[src/rtl/angle_mod_pkg.sv]
// Shared definitions for the angle-modulator DDS.
//   MODE_*     : runtime modulation mode encodings (3 is reserved and runs as CW)
//   LATENCY    : register stages from sample capture to FM_wave
//   dev_width  : width of the deviation scale input (PHASE_WIDTH - INPUT_WIDTH)
package angle_mod_pkg;

    typedef enum logic [1:0] {
        MODE_CW = 2'd0,
        MODE_FM = 2'd1,
        MODE_PM = 2'd2
    } mode_e;

    localparam int LATENCY = 7;

    function automatic int dev_width(input int phase_width, input int input_width);
        return phase_width - input_width;
    endfunction

endpackage

[src/rtl/sine_quarter_rom.sv]
// Quarter-wave sine ROM, synchronous read, one cycle latency.
//   clk_in : clock
//   RST_N  : asynchronous reset, active low (clears the read register)
//   addr   : quarter-wave index k, 0 .. 2^LUT_AW-1
//   dout   : round((2^(LUT_DW-1)-1) * sin(pi/2*(k+0.5)/2^LUT_AW)), registered
// The table is built at elaboration by a fixed-point Taylor series, so no
// external memory image is needed and the ROM maps to constant logic.
module sine_quarter_rom
    import angle_mod_pkg::*;
#(
    parameter int LUT_AW = 8,
    parameter int LUT_DW = 14
) (
    input  logic              clk_in,
    input  logic              RST_N,
    input  logic [LUT_AW-1:0] addr,
    output logic [LUT_DW-1:0] dout
);

    localparam int DEPTH = 1 << LUT_AW;

    // Q30 fixed point; Horner form of sin(x) up to x^13, accurate far below
    // half an output LSB over [0, pi/2].
    function automatic logic [DEPTH*LUT_DW-1:0] build_rom();
        longint one, pi_q, amp, x, x2, t, s;
        logic [63:0] v;
        logic [DEPTH*LUT_DW-1:0] img;
        img  = '0;
        one  = 64'sd1 <<< 30;
        pi_q = 64'sd3373259426;
        amp  = (64'sd1 <<< (LUT_DW - 1)) - 64'sd1;
        for (int k = 0; k < DEPTH; k++) begin
            x  = (pi_q * longint'(2 * k + 1)) / longint'(4 * DEPTH);
            x2 = (x * x) >>> 30;
            t  = one - x2 / 156;
            t  = one - ((x2 * t) >>> 30) / 110;
            t  = one - ((x2 * t) >>> 30) / 72;
            t  = one - ((x2 * t) >>> 30) / 42;
            t  = one - ((x2 * t) >>> 30) / 20;
            t  = one - ((x2 * t) >>> 30) / 6;
            s  = (x * t) >>> 30;
            v  = 64'((amp * s + (one >>> 1)) >>> 30);
            img[k*LUT_DW +: LUT_DW] = v[LUT_DW-1:0];
        end
        return img;
    endfunction

    localparam logic [DEPTH*LUT_DW-1:0] ROM_IMG = build_rom();

    always_ff @(posedge clk_in or negedge RST_N) begin
        if (!RST_N) dout <= '0;
        else        dout <= ROM_IMG[addr*LUT_DW +: LUT_DW];
    end

endmodule

[src/rtl/angle_modulator_dds.sv]
// DDS angle modulator: CW / FM / PM on a single phase accumulator.
//   clk_in, RST_N : clock, asynchronous active-low reset
//   cfg_load      : latch mode/center_fre/move_fre into shadow registers
//   mode          : 0=CW 1=FM 2=PM 3=CW
//   center_fre    : carrier tuning word
//   move_fre      : unsigned deviation scale
//   phase_off     : static phase offset (live, not shadowed)
//   wave_in       : signed baseband sample, captured when wave_valid=1
//   phase_sync    : clear the accumulator on this edge
//   FM_wave       : signed sine output
//   FM_valid      : set once the pipeline has filled after reset
// Stages: sample -> dev -> mode mux -> acc -> phase -> ROM -> sign.
module angle_modulator_dds
    import angle_mod_pkg::*;
#(
    parameter int INPUT_WIDTH  = 12,
    parameter int PHASE_WIDTH  = 32,
    parameter int OUTPUT_WIDTH = 12,
    parameter int LUT_AW       = 8,
    parameter int LUT_DW       = 14
) (
    input  logic                                clk_in,
    input  logic                                RST_N,
    input  logic                                cfg_load,
    input  logic [1:0]                          mode,
    input  logic [PHASE_WIDTH-1:0]              center_fre,
    input  logic [PHASE_WIDTH-INPUT_WIDTH-1:0]  move_fre,
    input  logic [PHASE_WIDTH-1:0]              phase_off,
    input  logic [INPUT_WIDTH-1:0]              wave_in,
    input  logic                                wave_valid,
    input  logic                                phase_sync,
    output logic [OUTPUT_WIDTH-1:0]             FM_wave,
    output logic                                FM_valid
);

    localparam int PW    = PHASE_WIDTH;
    localparam int IW    = INPUT_WIDTH;
    localparam int OW    = OUTPUT_WIDTH;
    localparam int DEV_W = dev_width(PHASE_WIDTH, INPUT_WIDTH);
    localparam logic [2:0] FILL_DONE = 3'(LATENCY);

    logic [1:0]        mode_s;
    logic [PW-1:0]     center_s;
    logic [DEV_W-1:0]  move_s;
    logic [IW-1:0]     wave_r;
    logic [PW-1:0]     dev, fword, poff, poff_d, acc, phase;
    logic [PW-1:0]     fword_n, poff_n;
    logic [PW:0]       wave_x, move_x, prod;
    logic [1:0]        quad;
    logic [LUT_AW-1:0] quad_idx, rom_addr;
    logic [LUT_DW-1:0] rom_dout;
    logic [OW-1:0]     mag;
    logic              sgn_d;
    logic [2:0]        fill_cnt;

    // Both operands extended to PW+1 bits, so the low bits of the plain
    // product are the signed x unsigned result modulo 2^(PW+1).
    assign wave_x = {{(PW + 1 - IW){wave_r[IW-1]}}, wave_r};
    assign move_x = {{(IW + 1){1'b0}}, move_s};
    assign prod   = wave_x * move_x;

    always_comb begin
        fword_n = center_s;
        poff_n  = '0;
        case (mode_s)
            MODE_FM: fword_n = center_s + dev;
            MODE_PM: poff_n  = dev;
            default: ;
        endcase
    end

    // Quadrant fold: odd quadrants read the table backwards, the upper
    // half-turn negates the magnitude one stage later.
    assign quad     = phase[PW-1 -: 2];
    assign quad_idx = phase[PW-3 -: LUT_AW];
    assign rom_addr = quad[0] ? ~quad_idx : quad_idx;

    sine_quarter_rom #(
        .LUT_AW (LUT_AW),
        .LUT_DW (LUT_DW)
    ) u_rom (
        .clk_in (clk_in),
        .RST_N  (RST_N),
        .addr   (rom_addr),
        .dout   (rom_dout)
    );

    // ROM words are below 2^(LUT_DW-1), so mag's MSB is 0 and -mag fits.
    assign mag = rom_dout[LUT_DW-1 -: OW];

    always_ff @(posedge clk_in or negedge RST_N) begin
        if (!RST_N) begin
            mode_s   <= MODE_CW;
            center_s <= '0;
            move_s   <= '0;
            wave_r   <= '0;
            dev      <= '0;
            fword    <= '0;
            poff     <= '0;
            poff_d   <= '0;
            acc      <= '0;
            phase    <= '0;
            sgn_d    <= 1'b0;
            FM_wave  <= '0;
            fill_cnt <= '0;
        end else begin
            if (cfg_load) begin
                mode_s   <= mode;
                center_s <= center_fre;
                move_s   <= move_fre;
            end
            if (wave_valid) wave_r <= wave_in;
            dev    <= prod[PW-1:0];
            fword  <= fword_n;
            poff   <= poff_n;
            // poff waits one stage so it meets the acc value built from
            // the same sample's fword.
            poff_d <= poff;
            acc    <= phase_sync ? '0 : acc + fword;
            phase  <= acc + poff_d + phase_off;
            sgn_d  <= quad[1];
            FM_wave <= sgn_d ? -mag : mag;
            if (fill_cnt != FILL_DONE) fill_cnt <= fill_cnt + 3'd1;
        end
    end

    assign FM_valid = (fill_cnt == FILL_DONE);

    logic unused_bits;
    assign unused_bits = ^{phase, rom_dout, prod};

endmodule

[config.mk]
export PLATFORM = ihp-sg13g2
export DESIGN_NAME = angle_modulator_dds
export DESIGN_NICKNAME = d
export VERILOG_FILES = /design/src/rtl/angle_mod_pkg.sv /design/src/rtl/sine_quarter_rom.sv /design/src/rtl/angle_modulator_dds.sv
export SDC_FILE = /design/constraint.sdc
export NUM_CORES = 1
export LEC_CHECK = 0
export BUFFER_PORTS_ARGS = -buffer_cell sg13g2_buf_2
export CAP_MARGIN = 0
export CORE_AREA = 20 20 299 302
export CTS_BUF_LIST = sg13g2_buf_4
export CTS_CLUSTER_SIZE = 4
export DETAILED_ROUTE_END_ITERATION = 10
export DIE_AREA = 0 0 319 322
export PLACE_DENSITY = 0.92
export SYNTH_ARGS = -nofsm -noshare
export SYNTH_HDL_FRONTEND = slang
export SYNTH_SLANG_ARGS = --single-unit
[constraint.sdc]
create_clock -name clk_in -period 4.4 [get_ports clk_in]
set_input_delay 0.66 -clock clk_in [delete_from_list [all_inputs] [get_ports clk_in]]
set_output_delay 0.66 -clock clk_in [all_outputs]
set_load 0.02 [all_outputs]
[ihp-sg13g2_excerpts/config.mk]
# From ihp-sg13g2/config.mk (excerpt)
# The design's config.mk overrides what is set with ?=.
export DONT_USE_CELLS += \
sg13g2_lgcp_1 \
sg13g2_sighold \
sg13g2_slgcp_1 \
sg13g2_dfrbp_2
export CORE_MARGIN ?= 17.5
export PLACE_DENSITY ?= 0.65
export MIN_ROUTING_LAYER    ?= Metal2
export MAX_ROUTING_LAYER    ?= Metal5
[ihp-sg13g2_excerpts/tech.lef]
# From ihp-sg13g2/lef/sg13g2_tech.lef (excerpt)
LAYER Metal2
  TYPE ROUTING ;
  DIRECTION VERTICAL ;
  PITCH 0.48 ;
  WIDTH 0.20 ;
END Metal2
LAYER Metal3
  TYPE ROUTING ;
  DIRECTION HORIZONTAL ;
  PITCH 0.42 ;
  WIDTH 0.20 ;
END Metal3
LAYER Metal4
  TYPE ROUTING ;
  DIRECTION VERTICAL ;
  PITCH 0.48 ;
  WIDTH 0.20 ;
END Metal4
LAYER Metal5
  TYPE ROUTING ;
  DIRECTION HORIZONTAL ;
  PITCH 0.42 ;
  WIDTH 0.20 ;
END Metal5
# From ihp-sg13g2/lef/sg13g2_stdcell.lef (excerpt)
SITE CoreSite
  CLASS CORE ;
  SIZE 0.48 BY 3.78 ;
END CoreSite
[ihp-sg13g2_excerpts/setRC.tcl]
# From ihp-sg13g2/setRC.tcl (excerpt)
# Resistance in kohm and capacitance in pF, per um of wire. Final timing uses extracted values instead.
set_layer_rc -layer Metal2 -resistance 2.53519E-03 -capacitance 1.69121E-04
set_layer_rc -layer Metal3 -resistance 1.54329E-03 -capacitance 1.82832E-04
set_layer_rc -layer Metal4 -resistance 6.31424E-04 -capacitance 1.66454E-04
set_layer_rc -layer Metal5 -resistance 6.84051E-04 -capacitance 8.57431E-05
set_wire_rc -signal -resistance 2.07259E-03 -capacitance 1.73072E-04
set_wire_rc -clock -resistance 2.48603E-03 -capacitance 1.44812E-04
[ihp-sg13g2_excerpts/cells.lib]
/* An excerpt, not the whole library; the values are those that the flow read. Cells: for some kinds
   of gate, the type with the most instances after synthesis (run 1). Some cells of the worst setup
   path after layout (run 1) are included. Delay tables are given for some arcs of that path, cut to
   the rows and columns near its slews and loads. Where several tables fit an arc's edges, the
   slowest sets its delay; tables that set no delay on this path are left out. The other tables are
   samples, cut to their first index points. Other cells, attributes and tables are omitted. */
/* ihp-sg13g2/lib/sg13g2_stdcell_typ_1p20V_25C.lib */
library (sg13g2_stdcell_typ_1p20V_25C) {
  delay_model : table_lookup;
  capacitive_load_unit (1,pf);
  leakage_power_unit : "1pW";
  time_unit : "1ns";
  voltage_unit : "1V";
  input_threshold_pct_fall : 50;
  input_threshold_pct_rise : 50;
  nom_temperature : 25;
  nom_voltage : 1.2;
  output_threshold_pct_fall : 50;
  output_threshold_pct_rise : 50;
  slew_lower_threshold_pct_fall : 20;
  slew_lower_threshold_pct_rise : 20;
  slew_upper_threshold_pct_fall : 80;
  slew_upper_threshold_pct_rise : 80;
  operating_conditions (sg13g2_stdcell_typ_1p20V_25C) {
    process : 1;
    temperature : 25;
    voltage : 1.2;
  }
  power_lut_template (POWER_7x7ds1) {
    variable_1 : input_transition_time;
    variable_2 : total_output_net_capacitance;
  }
  lu_table_template (TIMING_DELAY_7x7ds1) {
    variable_1 : input_net_transition;
    variable_2 : total_output_net_capacitance;
  }
  cell (sg13g2_a221oi_1) {
    area : 14.5152;
    pin (Y) {
      direction : "output";
      function : "!((A1*A2)+(B1*B2)+C1)";
      timing () {
        related_pin : "B1";
        timing_sense : negative_unate;
        timing_type : combinational;
        when : "(A1 * !A2 * B2 * !C1)";
        cell_rise (TIMING_DELAY_7x7ds1) {
          index_1 ("0.0186, 0.0966, 0.174");
          index_2 ("0.001, 0.0234");
          values ( \
            "0.0954356, 0.296232", \
            "0.122105, 0.32595", \
            "0.141586, 0.351917" \
          );
        }
      }
    }
    pin (A1) {
      direction : "input";
      capacitance : 0.00296655;
      rise_capacitance : 0.00294125;
      fall_capacitance : 0.00299185;
    }
    pin (A2) {
      direction : "input";
      capacitance : 0.00300247;
      rise_capacitance : 0.00305076;
      fall_capacitance : 0.00295419;
    }
    pin (B1) {
      direction : "input";
      capacitance : 0.00292453;
      rise_capacitance : 0.00291621;
      fall_capacitance : 0.00293285;
    }
    pin (B2) {
      direction : "input";
      capacitance : 0.00302059;
      rise_capacitance : 0.00308525;
      fall_capacitance : 0.00295594;
    }
    pin (C1) {
      direction : "input";
      capacitance : 0.0028559;
      rise_capacitance : 0.00293337;
      fall_capacitance : 0.00277843;
    }
  }
  cell (sg13g2_and2_1) {
    area : 9.072;
    pin (X) {
      direction : "output";
      function : "(A*B)";
      timing () {
        related_pin : "A";
        timing_sense : positive_unate;
        timing_type : combinational;
        cell_fall (TIMING_DELAY_7x7ds1) {
          index_1 ("0.0966, 0.174, 0.3294");
          index_2 ("0.001, 0.0234");
          values ( \
            "0.0899375, 0.147249", \
            "0.110853, 0.169767", \
            "0.140165, 0.202738" \
          );
        }
      }
    }
    pin (A) {
      direction : "input";
      capacitance : 0.00254256;
      rise_capacitance : 0.00254437;
      fall_capacitance : 0.00254074;
    }
    pin (B) {
      direction : "input";
      capacitance : 0.00253612;
      rise_capacitance : 0.0025895;
      fall_capacitance : 0.00248274;
    }
  }
  cell (sg13g2_buf_1) {
    area : 7.2576;
    cell_leakage_power : 110.317;
    pin (X) {
      direction : "output";
      function : "A";
    }
    pin (A) {
      direction : "input";
      capacitance : 0.00226339;
      rise_capacitance : 0.00229273;
      fall_capacitance : 0.00223405;
    }
  }
  cell (sg13g2_buf_2) {
    area : 9.072;
    pin (X) {
      direction : "output";
      function : "A";
      timing () {
        related_pin : "A";
        timing_sense : positive_unate;
        timing_type : combinational;
        cell_rise (TIMING_DELAY_7x7ds1) {
          index_1 ("0.0186, 0.0966, 0.174");
          index_2 ("0.001, 0.0468, 0.078");
          values ( \
            "0.0560683, 0.126202, 0.169967", \
            "0.0935084, 0.164723, 0.20844", \
            "0.117733, 0.190429, 0.234213" \
          );
        }
      }
    }
    pin (A) {
      direction : "input";
      capacitance : 0.00261926;
      rise_capacitance : 0.002663;
      fall_capacitance : 0.00257552;
    }
  }
  cell (sg13g2_dfrbpq_1) {
    area : 48.9888;
    pin (Q) {
      direction : "output";
      function : "IQ";
      timing () {
        related_pin : "CLK";
        timing_sense : non_unate;
        timing_type : rising_edge;
        cell_rise (TIMING_DELAY_7x7ds1) {
          index_1 ("0.0186, 0.0966");
          index_2 ("0.0234, 0.039");
          values ( \
            "0.221556, 0.264872", \
            "0.259702, 0.303134" \
          );
        }
      }
    }
    pin (CLK) {
      direction : "input";
      capacitance : 0.00276968;
      rise_capacitance : 0.00296935;
      fall_capacitance : 0.00253673;
    }
    pin (D) {
      direction : "input";
      capacitance : 0.00141962;
      rise_capacitance : 0.00140953;
      fall_capacitance : 0.00142972;
    }
    pin (RESET_B) {
      direction : "input";
      capacitance : 0.00508666;
      rise_capacitance : 0.00509659;
      fall_capacitance : 0.00507838;
    }
    ff (IQ,IQN) {
      clear : "RESET_B'";
      clocked_on : "CLK";
      next_state : "D";
    }
  }
  cell (sg13g2_nand2_1) {
    area : 7.2576;
    cell_leakage_power : 81.2456;
    pin (Y) {
      direction : "output";
      function : "!(A*B)";
      timing () {
        related_pin : "A";
        timing_sense : negative_unate;
        timing_type : combinational;
        cell_fall (TIMING_DELAY_7x7ds1) {
          index_1 ("0.0966, 0.174, 0.3294");
          index_2 ("0.001, 0.0234");
          values ( \
            "0.0529312, 0.165599", \
            "0.0657727, 0.201198", \
            "0.083334, 0.257155" \
          );
        }
      }
    }
    pin (A) {
      direction : "input";
      capacitance : 0.00288593;
      rise_capacitance : 0.00292764;
      fall_capacitance : 0.00284422;
    }
    pin (B) {
      direction : "input";
      capacitance : 0.00297812;
      rise_capacitance : 0.00309603;
      fall_capacitance : 0.0028602;
    }
  }
  cell (sg13g2_o21ai_1) {
    area : 9.072;
    cell_leakage_power : 126.64;
    pin (Y) {
      direction : "output";
      function : "!((A1+A2)*B1)";
    }
    pin (A1) {
      direction : "input";
      capacitance : 0.00337155;
      rise_capacitance : 0.00346418;
      fall_capacitance : 0.00327892;
    }
    pin (A2) {
      direction : "input";
      capacitance : 0.0033406;
      rise_capacitance : 0.00352754;
      fall_capacitance : 0.00315366;
    }
    pin (B1) {
      direction : "input";
      capacitance : 0.00320963;
      rise_capacitance : 0.00329962;
      fall_capacitance : 0.00311964;
    }
  }
  cell (sg13g2_xnor2_1) {
    area : 14.5152;
    cell_leakage_power : 194.767;
    pin (Y) {
      direction : "output";
      function : "!(A^B)";
      timing () {
        related_pin : "B";
        timing_sense : positive_unate;
        timing_type : combinational;
        when : "A";
        cell_fall (TIMING_DELAY_7x7ds1) {
          index_1 ("0.0966, 0.174");
          index_2 ("0.001, 0.0234");
          values ( \
            "0.103958, 0.197621", \
            "0.124748, 0.219568" \
          );
        }
      }
      internal_power () {
        related_pin : "B";
        rise_power (POWER_7x7ds1) {
          index_1 ("0.0186, 0.0966");
          index_2 ("0.001, 0.0234, 0.039");
          values ( \
            "0.00795466, 0.0079216, 0.00774113", \
            "0.00761747, 0.00777512, 0.00773681" \
          );
        }
      }
    }
    pin (A) {
      direction : "input";
      capacitance : 0.00562179;
      rise_capacitance : 0.00565498;
      fall_capacitance : 0.0055886;
    }
    pin (B) {
      direction : "input";
      capacitance : 0.00508831;
      rise_capacitance : 0.00510961;
      fall_capacitance : 0.00506701;
    }
  }
}
# Use of the excerpt's cells after synthesis (run 1)
[synth_cells_by_type]
columns = ["cell", "count", "area_um2"]
rows = [
  ["nand2_1", 538, 3904.6],
  ["xnor2_1", 486, 7054.4],
  ["o21ai_1", 417, 3783.0],
  ["buf_1", 370, 2685.3],
  ["dfrbpq_1", 263, 12884.1],
  ["and2_1", 140, 1270.1],
  ["a221oi_1", 82, 1190.2],
  ["buf_2", 25, 226.8],
  ["other types (27)", 1668, 17189.2],
  ["all cells", 3989, 50187.7],
]

# Cell delays on the worst setup path of the routed design (run 1)
# Extracted parasitics: loads include the wires, and delays are computed at the effective capacitance, not at the whole load.
[layout_launch]
path_type = "register to register"
launch_clock_arrival_ns = 0.4459
[layout_arcs]
columns = ["cell", "pins", "edges", "wire_delay_in_ns", "input_transition_ns", "load_cap_pF", "arc_delay_ns"]
rows = [
  ["dfrbpq_1", "CLK to Q", "rise to rise", 0.0000, 0.0365, 0.0264, 0.2386],
  ["buf_1", "A to X", "rise to rise", 0.0003, 0.1131, 0.0391, 0.1971],
  ["nand2_1", "A to Y", "rise to fall", 0.0007, 0.1647, 0.0127, 0.1336],
  ["xor2_1", "A to X", "fall to fall", 0.0001, 0.1060, 0.0122, 0.1503],
  ["xnor2_1", "B to Y", "fall to fall", 0.0001, 0.0997, 0.0158, 0.1665],
  ["a221oi_1", "A2 to Y", "fall to rise", 0.0001, 0.1174, 0.0198, 0.3239],
  ["or3_1", "B to X", "rise to rise", 0.0002, 0.3037, 0.0044, 0.1683],
  ["nand4_1", "B to Y", "rise to fall", 0.0000, 0.0376, 0.0117, 0.1634],
  ["and2_1", "A to X", "fall to fall", 0.0001, 0.1632, 0.0185, 0.1535],
  ["a21o_1", "A1 to X", "fall to fall", 0.0004, 0.0686, 0.0047, 0.1218],
  ["a221oi_1", "B1 to Y", "fall to rise", 0.0000, 0.0320, 0.0037, 0.1245],
  ["buf_2", "A to X", "rise to rise", 0.0000, 0.1162, 0.0180, 0.1261],
  ["[2 not listed]", "--", "--", "--", "--", "--", "--"],
  ["buf_2", "A to X", "fall to fall", 0.0000, 0.0768, 0.0143, 0.1062],
  ["a21o_2", "B1 to X", "fall to fall", 0.0002, 0.0354, 0.0110, 0.1398],
  ["a221oi_1", "A1 to Y", "fall to rise", 0.0001, 0.0413, 0.0040, 0.1425],
  ["a221oi_1", "B2 to Y", "rise to fall", 0.0000, 0.1194, 0.0118, 0.1370],
  ["o21ai_1", "A2 to Y", "fall to rise", 0.0003, 0.1122, 0.0123, 0.1763],
  ["a221oi_1", "B1 to Y", "rise to fall", 0.0001, 0.1587, 0.0079, 0.1302],
  ["nand3b_1", "A_N to Y", "fall to fall", 0.0000, 0.1062, 0.0037, 0.1268],
  ["a22oi_1", "B2 to Y", "fall to rise", 0.0000, 0.0785, 0.0122, 0.1392],
  ["a21o_1", "A2 to X", "rise to rise", 0.0001, 0.1376, 0.0198, 0.1907],
  ["a221oi_1", "B2 to Y", "rise to fall", 0.0002, 0.0925, 0.0143, 0.1387],
  ["o21ai_1", "A2 to Y", "fall to rise", 0.0002, 0.1257, 0.0077, 0.1466],
  ["xnor2_1", "B to Y", "rise to rise", 0.0001, 0.1206, 0.0044, 0.1174],
]
[layout_path_end]
arrival_time_ns = 4.4016
required_ns = 4.6878
setup_slack_ns = 0.2862

==> flow_summary.json, run 1 <==
{
  "ys_ff_latch": 263,
  "crit_path_start_kind": "flip-flop",
  "clk_latency_ns": 0.45,
  "post_drt_wl_per_cell_um": 23.3,
  "dieHeight_um": 322,
  "ys_warn_count": 1,
  "final_cell_area_um2": 51000,
  "dpl.hpwl_um": 75400,
  "nWellTaps": 0,
  "syn_nets": 4092,
  "crit_family": "compound AO/OA/AOI/OAI gates",
  "synth.area.top_cells": "dfrbpq_1, xnor2_1, nand2_1",
  "tightest_slew_ns": 0.505,
  "antenna-diode-count": 0,
  "nets": 4158,
  "cp-startpoint": "wave_r[0]$_DFFE_PN0P_",
  "r2r-start": "wave_r[0]$_DFFE_PN0P_",
  "synth_cells": 3989,
  "hold_viol_final": 0,
  "viasPerCell": 6.53,
  "worst_r2r_path_depth": 25,
  "path_buf_inv": 3,
  "die_width_um": 319,
  "initial_core_util": 0.653,
  "r2r_setup_slack_ns": 0.29,
  "drv_fanout": 1,
  "grt_max_degree": 17,
  "area_growth_pct": 1.51,
  "synth_largest_area_cell": "dfrbpq_1",
  "place_congestion": 0.568,
  "drv_slew": 0,
  "hold_class": "reg2reg",
  "grt_usage": 0.117,
  "fp-row-count": 73,
  "drt-initial-drc-count": 2062,
  "fillerInstances": 3882,
  "antenna_left": 0,
  "cp_max_fo": 8,
  "worstHoldPathCells": 0,
  "violations": "fanout limit",
  "netlist.area_leader.share": 0.257,
  "clock-sinks": 263,
  "cp_slowest_cell": "a221oi_1",
  "min_from": "poff[10]$_DFF_PN0_",
  "status": "finished, violations left",
  "antenna_found_initial": 0,
  "totalWireLength_um": 95000,
  "layout_commonest_cell": "nand2_1",
  "grt_pass1_wl_um": 150000,
  "synth_ff_type": "dfrbpq_1",
  "cts.clk_slew.worst_paths_ns": 0.04,
  "clockRootBuffer": "buf_4",
  "avgSynthCellArea_um2": 12.6,
  "cp.arrival_ns": 4.40,
  "relSlewSlack": 0.799,
  "timing.critical_path.slowest_cell_delay_ns": 0.32,
  "grt-ovfl-total": 0,
  "timing.fmax_mhz": 243,
  "setup_ws_ns": 0.286,
  "cts_tree": "built",
  "crit_top_cell": "a221oi_1",
  "cp.depth": 25,
  "setup_viol": 0,
  "final_core_util": 0.663,
  "numCtsBuffers": 84,
  "cts_htree_levels": 4,
  "period_share": 0.935,
  "netlist_area_um2": 50200,
  "synth_cell_types": 35,
  "route.detailed.drc": 0,
  "worstSetupEndpointType": "flip-flop",
  "final_cell_mix": "nand2_1, xnor2_1, o21ai_1",
  "dp_worst_setup_slack_ns": 0.246,
  "via_count": 26573,
  "pin_count": 116,
  "period_needed_ns": 4.11,
  "cts_hold_buf": 0,
  "dpl_cell_area_um2": 49300,
  "drv_cap": 0,
  "worstSetupPathType": "reg2reg",
  "layout-drive-gt1-share": 0.0592,
  "grt_pass1_vias": 24507,
  "clock_skew_ns": 0.0387,
  "io_buffers": 115,
  "clock_path_buffers": 3,
  "cp.required_ns": 4.69,
  "first_pass_iters": 5,
  "die-area_um2": 103000,
  "fp.coreArea_um2": 76800,
  "ys_seq_area_frac": 0.257
}
==> path summary, 6_finish.rpt <==
path                                        end
max                           dev[29]$_DFF_PN0_
min                        poff_d[10]$_DFF_PN0_
max reg2reg                   dev[29]$_DFF_PN0_
min reg2reg                poff_d[10]$_DFF_PN0_
max in group asynchronous  poff_d[11]$_DFF_PN0_
min in group asynchronous   fword[19]$_DFF_PN0_
==> flip-flops by register name (all words and copies together) (netlist names) <==
name and count:
FM_wave 12, acc 32, center_s 32, dev 32, fill_cnt 3, fword 32
mode_s 2, move_s 20, phase 10, poff 32, poff_d 32, sgn_d 1
u_rom.dout 11, wave_r 12
==> metal layers <==
metal	vias up	wire length, um	track usage
Metal1	13538	-	-
Metal2	11678	48700	0.308
Metal3	1321	38300	0.169
Metal4	36	7830	0.00715
Metal5	-	205	0
==> final cells by class <==
class	instances	area (um^2)	area share
Clock buffer	97	1410	0.0276
Clock inverter	4	23.6	0.000463
Inverter	107	582	0.0114
Multi-Input combinational cell	3165	32700	0.641
Sequential cell	263	12900	0.253
Timing Repair Buffer	434	3380	0.0663
==> through the flow <==
| stage | setup TNS [ns] | hold slack, ns | std cells |
|---|---|---|---|
| after detailed placement | 0 | 0.184 | 3948 |
| after CTS | 0 | 0.172 | 4049 |
| final | 0 | 0.174 | 4070 |
| after global placement | 0 | 0.184 | 3948 |
| after floorplan | 0 | 0.184 | 3989 |
| after global routing | -0.0152 | 0.174 | 4070 |
==> cell usage after synthesis, types with 7 or more instances <==
cell	count
buf_1	370
nand2b_1	99
inv_1	107
xor2_1	151
and3_1	19
nor3_1	56
nand4_1	42
a22oi_1	108
nand2_2	7
a21o_1	65
o21ai_1	417
a221oi_1	82
nor4_1	22
or3_1	15
nand3b_1	15
buf_2	25
nor2_1	347
buf_8	32
buf_4	27
dfrbpq_1	263
mux2_1	73
a21oi_1	252
nand3_1	72
nor2b_1	65
xnor2_1	486
nand2_1	538
and2_1	140
or2_1	74
==> cell families (layout without fill, tap and decap cells) <==
| group | count (synthesis) | count (layout) | share of synthesized area |
|---|---|---|---|
| compound gates | 930 | 930 | 0.186 |
| xor+xnor | 637 | 637 | 0.184 |
| buf+inv | 561 | 642 | 0.0925 |
| flops | 263 | 263 | 0.257 |
| mux | 79 | 79 | 0.0309 |
| simple gates | 1519 | 1519 | 0.249 |
==> what timing repair did <==
action,in CTS,in global routing
resized for setup,0,4
setup buffers,0,21
setup endpoints to repair,0,4
Power of run 1 is not shown: default switching activity piles up to over one toggle a cycle in this logic, so the estimate is an artifact.
==> run 2: changes to the inputs <==
--- a/config.mk
+++ b/config.mk
@@ -13,6 +13,7 @@
 export DETAILED_ROUTE_END_ITERATION = 10
 export DIE_AREA = 0 0 319 322
 export PLACE_DENSITY = 0.92
+export SETUP_SLACK_MARGIN = 0.15
 export SYNTH_ARGS = -nofsm -noshare
 export SYNTH_HDL_FRONTEND = slang
 export SYNTH_SLANG_ARGS = --single-unit
==> constraint.sdc (replaced) <==
create_clock -name clk_in -period 4.4 [get_ports clk_in]
set_input_delay 0.66 -clock clk_in [delete_from_list [all_inputs] [get_ports clk_in]]
set_output_delay 0.66 -clock clk_in [all_outputs]
set_load 0.1 [all_outputs]
==> run 2 against run 1 <==
Net effect:
- the flow still finishes with violations (fanout limit)
- routed wire length rose by 0.36%
- design area rose by 0.40%
- sequential share of layout area down 0.085 points
- clock skew up 0.0014 ns
- highest routed layer unchanged
- non-clock buffer count up 22
- count of clock-buffer cells in the layout unchanged
==> flow_summary.json, run 2 (synthesized netlist as in run 1, its figures left out) <==
{
  "status": "finished, violations left",
  "violations": "fanout limit",
  "clock_skew_ns": 0.0401,
  "crit_family": "compound AO/OA/AOI/OAI gates",
  "totalWireLength_um": 95400,
  "cp_max_fo": 7,
  "fp.coreArea_um2": 76800,
  "via_count": 26725,
  "path_buf_inv": 5,
  "fp-row-count": 73,
  "pin_count": 116,
  "clockRootBuffer": "buf_4",
  "grt_max_degree": 17,
  "rsz0062_at_grt": "no",
  "relSlewSlack": 0.785,
  "clock-sinks": 263,
  "nets": 4180,
  "dpl.hpwl_um": 75400,
  "crit_path_start_kind": "flip-flop",
  "crit_top_cell": "a221oi_1",
  "hold_class": "reg2reg",
  "antenna_found_initial": 0,
  "die_width_um": 319,
  "post_drt_wl_per_cell_um": 23.3,
  "place_congestion": 0.568,
  "layout_commonest_cell": "nand2_1",
  "final_cell_mix": "nand2_1, xnor2_1, o21ai_1",
  "cts_htree_levels": 4,
  "layout-drive-gt1-share": 0.0640,
  "clock_path_buffers": 3,
  "dpl_cell_area_um2": 49300,
  "grt_usage": 0.117,
  "hold_viol_final": 0,
  "numCtsBuffers": 84,
  "die-area_um2": 103000,
  "viasPerCell": 6.53,
  "worstSetupEndpointType": "flip-flop",
  "antenna_left": 0,
  "cp_slowest_cell": "dfrbpq_1",
  "dieHeight_um": 322,
  "ff_latch_area_um2": 12900,
  "first_pass_iters": 5,
  "multi_input_area_um2": 32700,
  "cts.clk_slew.worst_paths_ns": 0.04,
  "period_needed_ns": 4.08,
  "clk_latency_ns": 0.45,
  "initial_core_util": 0.653,
  "worstSetupPathType": "reg2reg",
  "cp.required_ns": 4.70,
  "grt-ovfl-total": 0,
  "tightest_slew_ns": 0.539,
  "fillerInstances": 3861,
  "area_growth_pct": 1.91,
  "grt_pass1_vias": 24507,
  "route.detailed.drc": 0,
  "period_share": 0.927,
  "tns_ns": 0,
  "drt-initial-drc-count": 1989,
  "drv_slew": 0,
  "final_cell_area_um2": 51200,
  "cts_tree": "built",
  "cp.arrival_ns": 4.38,
  "timing.critical_path.slowest_cell_delay_ns": 0.25,
  "cts_hold_buf": 0,
  "timing.fmax_mhz": 245,
  "setup_viol": 0,
  "grt_pass1_wl_um": 150000,
  "nWellTaps": 0,
  "drv_fanout": 1,
  "drv_cap": 0,
  "antenna-diode-count": 0,
  "io_buffers": 115
}
run 2: cell count changes in the layout (fill, tap and decap cells not counted), moves of 4 or more:
cell      change
buf_1         +9
dfrbpq_2      +4
dfrbpq_1      -4
buf_2        +13
run 2: worst paths after layout:
check	slack, ns	endpoint	from	cells after the start
setup / recovery	0.32	dev[27]$_DFF_PN0_	wave_r[3]$_DFFE_PN0P_	27
min in group asynchronous	0.65	fword[19]$_DFF_PN0_	RST_N	2
hold / removal	0.17	poff_d[10]$_DFF_PN0_	poff[10]$_DFF_PN0_	0
max in group asynchronous	2.86	poff_d[11]$_DFF_PN0_	RST_N	6
setup reg to reg	0.32	dev[27]$_DFF_PN0_	wave_r[3]$_DFFE_PN0P_	27
hold reg to reg	0.17	poff_d[10]$_DFF_PN0_	poff[10]$_DFF_PN0_	0
run 2: cell type report:
class | instances | share of cell area
clock inverters | 4 | 0.000461
clock buffers | 97 | 0.0275
inverters | 107 | 0.0114
flip-flops and latches | 263 | 0.252
multi-input cells | 3165 | 0.639
repair buffers | 456 | 0.0697
run 2: stage by stage:
| step | util | hold WS, ns | setup WS, ns | std cells |
|---|---|---|---|---|
| final | 0.666 | 0.173 | 0.322 | 4092 |
| after global routing | 0.666 | 0.174 | 0.0835 | 4092 |
| after CTS | 0.661 | 0.172 | 0.213 | 4049 |
| after detailed placement | 0.642 | 0.184 | 0.246 | 3948 |
| after global placement | 0.642 | 0.184 | 0.372 | 3948 |
| after floorplan | - | 0.184 | 0.870 | 3989 |
run 2: timing repair:
item,in CTS,in global routing
gates resized for setup,0,24
setup endpoints to repair,0,8
setup buffers,0,43
run 2: per-layer routing:
| layer | part of all wire | wire [um] | vias up | global-route usage |
|---|---|---|---|---|
| Metal5 | 0.0027 | 258 | - | 0 |
| Metal4 | 0.087 | 8270 | 41 | 0.00715 |
| Metal3 | 0.40 | 38200 | 1410 | 0.169 |
| Metal2 | 0.51 | 48600 | 11686 | 0.308 |
| Metal1 | - | - | 13588 | - |
Power of run 2 is left out for the same reason.
==> run 3: changes to the inputs <==
--- a/config.mk
+++ b/config.mk
@@ -5,13 +5,14 @@
 export SDC_FILE = /design/constraint.sdc
 export NUM_CORES = 1
 export LEC_CHECK = 0
+export ABC_AREA = 1
 export BUFFER_PORTS_ARGS = -buffer_cell sg13g2_buf_2
 export CAP_MARGIN = 0
-export CORE_AREA = 20 20 299 302
+export CORE_AREA = 20 20 281 284
 export CTS_BUF_LIST = sg13g2_buf_4
 export CTS_CLUSTER_SIZE = 4
 export DETAILED_ROUTE_END_ITERATION = 10
-export DIE_AREA = 0 0 319 322
+export DIE_AREA = 0 0 301 304
 export PLACE_DENSITY = 0.92
 export SETUP_SLACK_MARGIN = 0.15
 export SYNTH_ARGS = -nofsm -noshare
==> run 3 against run 2 <==
Net effect:
- the run still ends with fanout limit unresolved
- utilization rose by 0.49 points
- routed wire length fell by 19%
- count of clock-buffer cells in the layout did not move
- worst setup slack improved by 0.50 ns
- final cell count fell by 6.5%
- clock skew fell by 0.0072 ns
- synthesized area fell by 13%
- register-to-register slack improved by 0.50 ns
==> flow_summary.json, run 3 <==
{
  "final_core_util": 0.671,
  "synth_cell_types": 36,
  "crit_family": "XOR/XNOR gates",
  "clk_latency_ns": 0.45,
  "fillerInstances": 3524,
  "metal4WireLength_um": 5250,
  "drt-initial-drc-count": 1252,
  "place_congestion": 0.522,
  "fp.coreArea_um2": 68000,
  "ff_latch_area_um2": 12900,
  "crit_path_start_kind": "flip-flop",
  "tns_ns": 0,
  "die_width_um": 301,
  "clock_path_buffers": 3,
  "layout_commonest_cell": "nand2_1",
  "area_growth_pct": 4.15,
  "setup_ws_ns": 0.822,
  "cp_slowest_cell": "dfrbpq_1",
  "synth.area.top_cells": "dfrbpq_1, nand2_1, xnor2_1",
  "period_needed_ns": 3.58,
  "nWellTaps": 0,
  "worst_r2r_path_depth": 32,
  "violations": "fanout limit",
  "antenna-diode-count": 0,
  "synth_ff_type": "dfrbpq_1",
  "cts_hold_buf": 0,
  "cp.arrival_ns": 3.89,
  "syn_nets": 3698,
  "status": "finished, violations left",
  "synth_cells": 3595,
  "tightest_slew_ns": 0.404,
  "relSlewSlack": 0.839,
  "cts_htree_levels": 4,
  "clock_skew_ns": 0.0329,
  "synth_largest_area_cell": "dfrbpq_1",
  "via_count": 22203,
  "grt_pass1_vias": 21092,
  "worstSetupPathType": "reg2reg",
  "io_buffers": 115,
  "cts_setup_buffers": 0,
  "cp.depth": 32,
  "worstSetupEndpointType": "flip-flop",
  "netlist.area_leader.share": 0.294,
  "route.detailed.drc": 0,
  "post_drt_wl_per_cell_um": 20.3,
  "drv_slew": 0,
  "grt-ovfl-total": 0,
  "worstHoldPathCells": 0,
  "totalWireLength_um": 77600,
  "dieHeight_um": 304,
  "avgSynthCellArea_um2": 12.2,
  "route.layer.metal2.wl_um": 40200,
  "metal3_length_um": 32100,
  "cts.clk_slew.worst_paths_ns": 0.04,
  "die-area_um2": 91500,
  "crit_top_cell": "nand2_2",
  "drv_cap": 0,
  "ys_seq_area_frac": 0.294,
  "hold_viol_final": 0,
  "dpl.hpwl_um": 63100,
  "grt_max_degree": 17,
  "pin_count": 116,
  "period_share": 0.813,
  "hold_class": "reg2reg",
  "stdcell_count": 3824,
  "timing.critical_path.slowest_cell_delay_ns": 0.26,
  "nets": 3914,
  "ys_warn_count": 1,
  "grt_usage": 0.110,
  "rsz0062_at_grt": "no",
  "layout-drive-gt1-share": 0.0954,
  "cts_tree": "built",
  "clock-sinks": 263,
  "multi_input_area_um2": 26600,
  "viasPerCell": 5.81,
  "netlist_area_um2": 43800,
  "dp_worst_setup_slack_ns": 0.870,
  "final_cell_mix": "nand2_1, inv_1, nor2_1",
  "clockRootBuffer": "buf_4",
  "ys_ff_latch": 263,
  "antenna_left": 0,
  "setup_viol": 0,
  "timing.fmax_mhz": 280,
  "numCtsBuffers": 83,
  "cp_max_fo": 8,
  "path_buf_inv": 3,
  "placedCellCount": 3726,
  "synth_most_common_cell": "nand2_1",
  "fp-row-count": 69,
  "antenna_found_initial": 0,
  "top_layer_used": "Metal5",
  "cp.required_ns": 4.71,
  "initial_core_util": 0.644,
  "first_pass_iters": 5,
  "ys_top_cells_by_count": "nand2_1, inv_1, nor2_1, xnor2_1, a21oi_1",
  "grt_pass1_wl_um": 125000,
  "drv_fanout": 1,
  "cts_resized": 0
}
run 3: layout make-up:
cell class                 count  area share
clock buffer                  97      0.0309
timing repair buffer         283      0.0497
sequential                   263       0.283
multi-input combinational   2746       0.584
inverter                     434      0.0526
clock inverter                 1    0.000119
run 3: worst reg2reg max path, delay by kind of cell (launching register included):
| family | cells | stage delay [ns] |
|---|---|---|
| AND/OR/NAND/NOR | 18 | 1.12 |
| buffers and inverters | 3 | 0.40 |
| flip-flops | 1 | 0.26 |
| XOR/XNOR | 11 | 1.69 |
run 3: cell families after synthesis:
family / Yosys count / share of synthesized area
xor gates and xnor gates: 491 / 0.163
muxes: 33 / 0.0137
AOI/OAI and AO/OA: 549 / 0.120
buffers and inverters: 586 / 0.0973
DFF: 263 / 0.294
and+or+nand+nor: 1673 / 0.312
run 3: final timing paths:
| path | start | end | slack [ns] |
|---|---|---|---|
| min reg2reg | poff[26]$_DFF_PN0_ | poff_d[26]$_DFF_PN0_ | 0.17 |
| min | poff[26]$_DFF_PN0_ | poff_d[26]$_DFF_PN0_ | 0.17 |
| min in group asynchronous | RST_N | u_rom.dout[2]$_DFF_PN0_ | 0.48 |
| max reg2reg | wave_r[11]$_DFFE_PN0P_ | dev[30]$_DFF_PN0_ | 0.82 |
| max | wave_r[11]$_DFFE_PN0P_ | dev[30]$_DFF_PN0_ | 0.82 |
| max in group asynchronous | RST_N | poff_d[10]$_DFF_PN0_ | 2.83 |
run 3: metal layers:
layer,up-vias,track usage
Metal5,-,0
Metal1,11828,-
Metal2,9528,0.274
Metal3,831,0.168
Metal4,16,0.00656
run 3: metrics by stage:
| step | cell area [um^2] | hold WS (ns) |
|---|---|---|
| detailed placement | 44200 | 0.184 |
| floorplan | 43800 | 0.184 |
| global placement | 44200 | 0.184 |
| finish | 45600 | 0.168 |
| global route | 45600 | 0.170 |
| CTS | 45600 | 0.171 |
Power of run 3 is left out for the same reason.
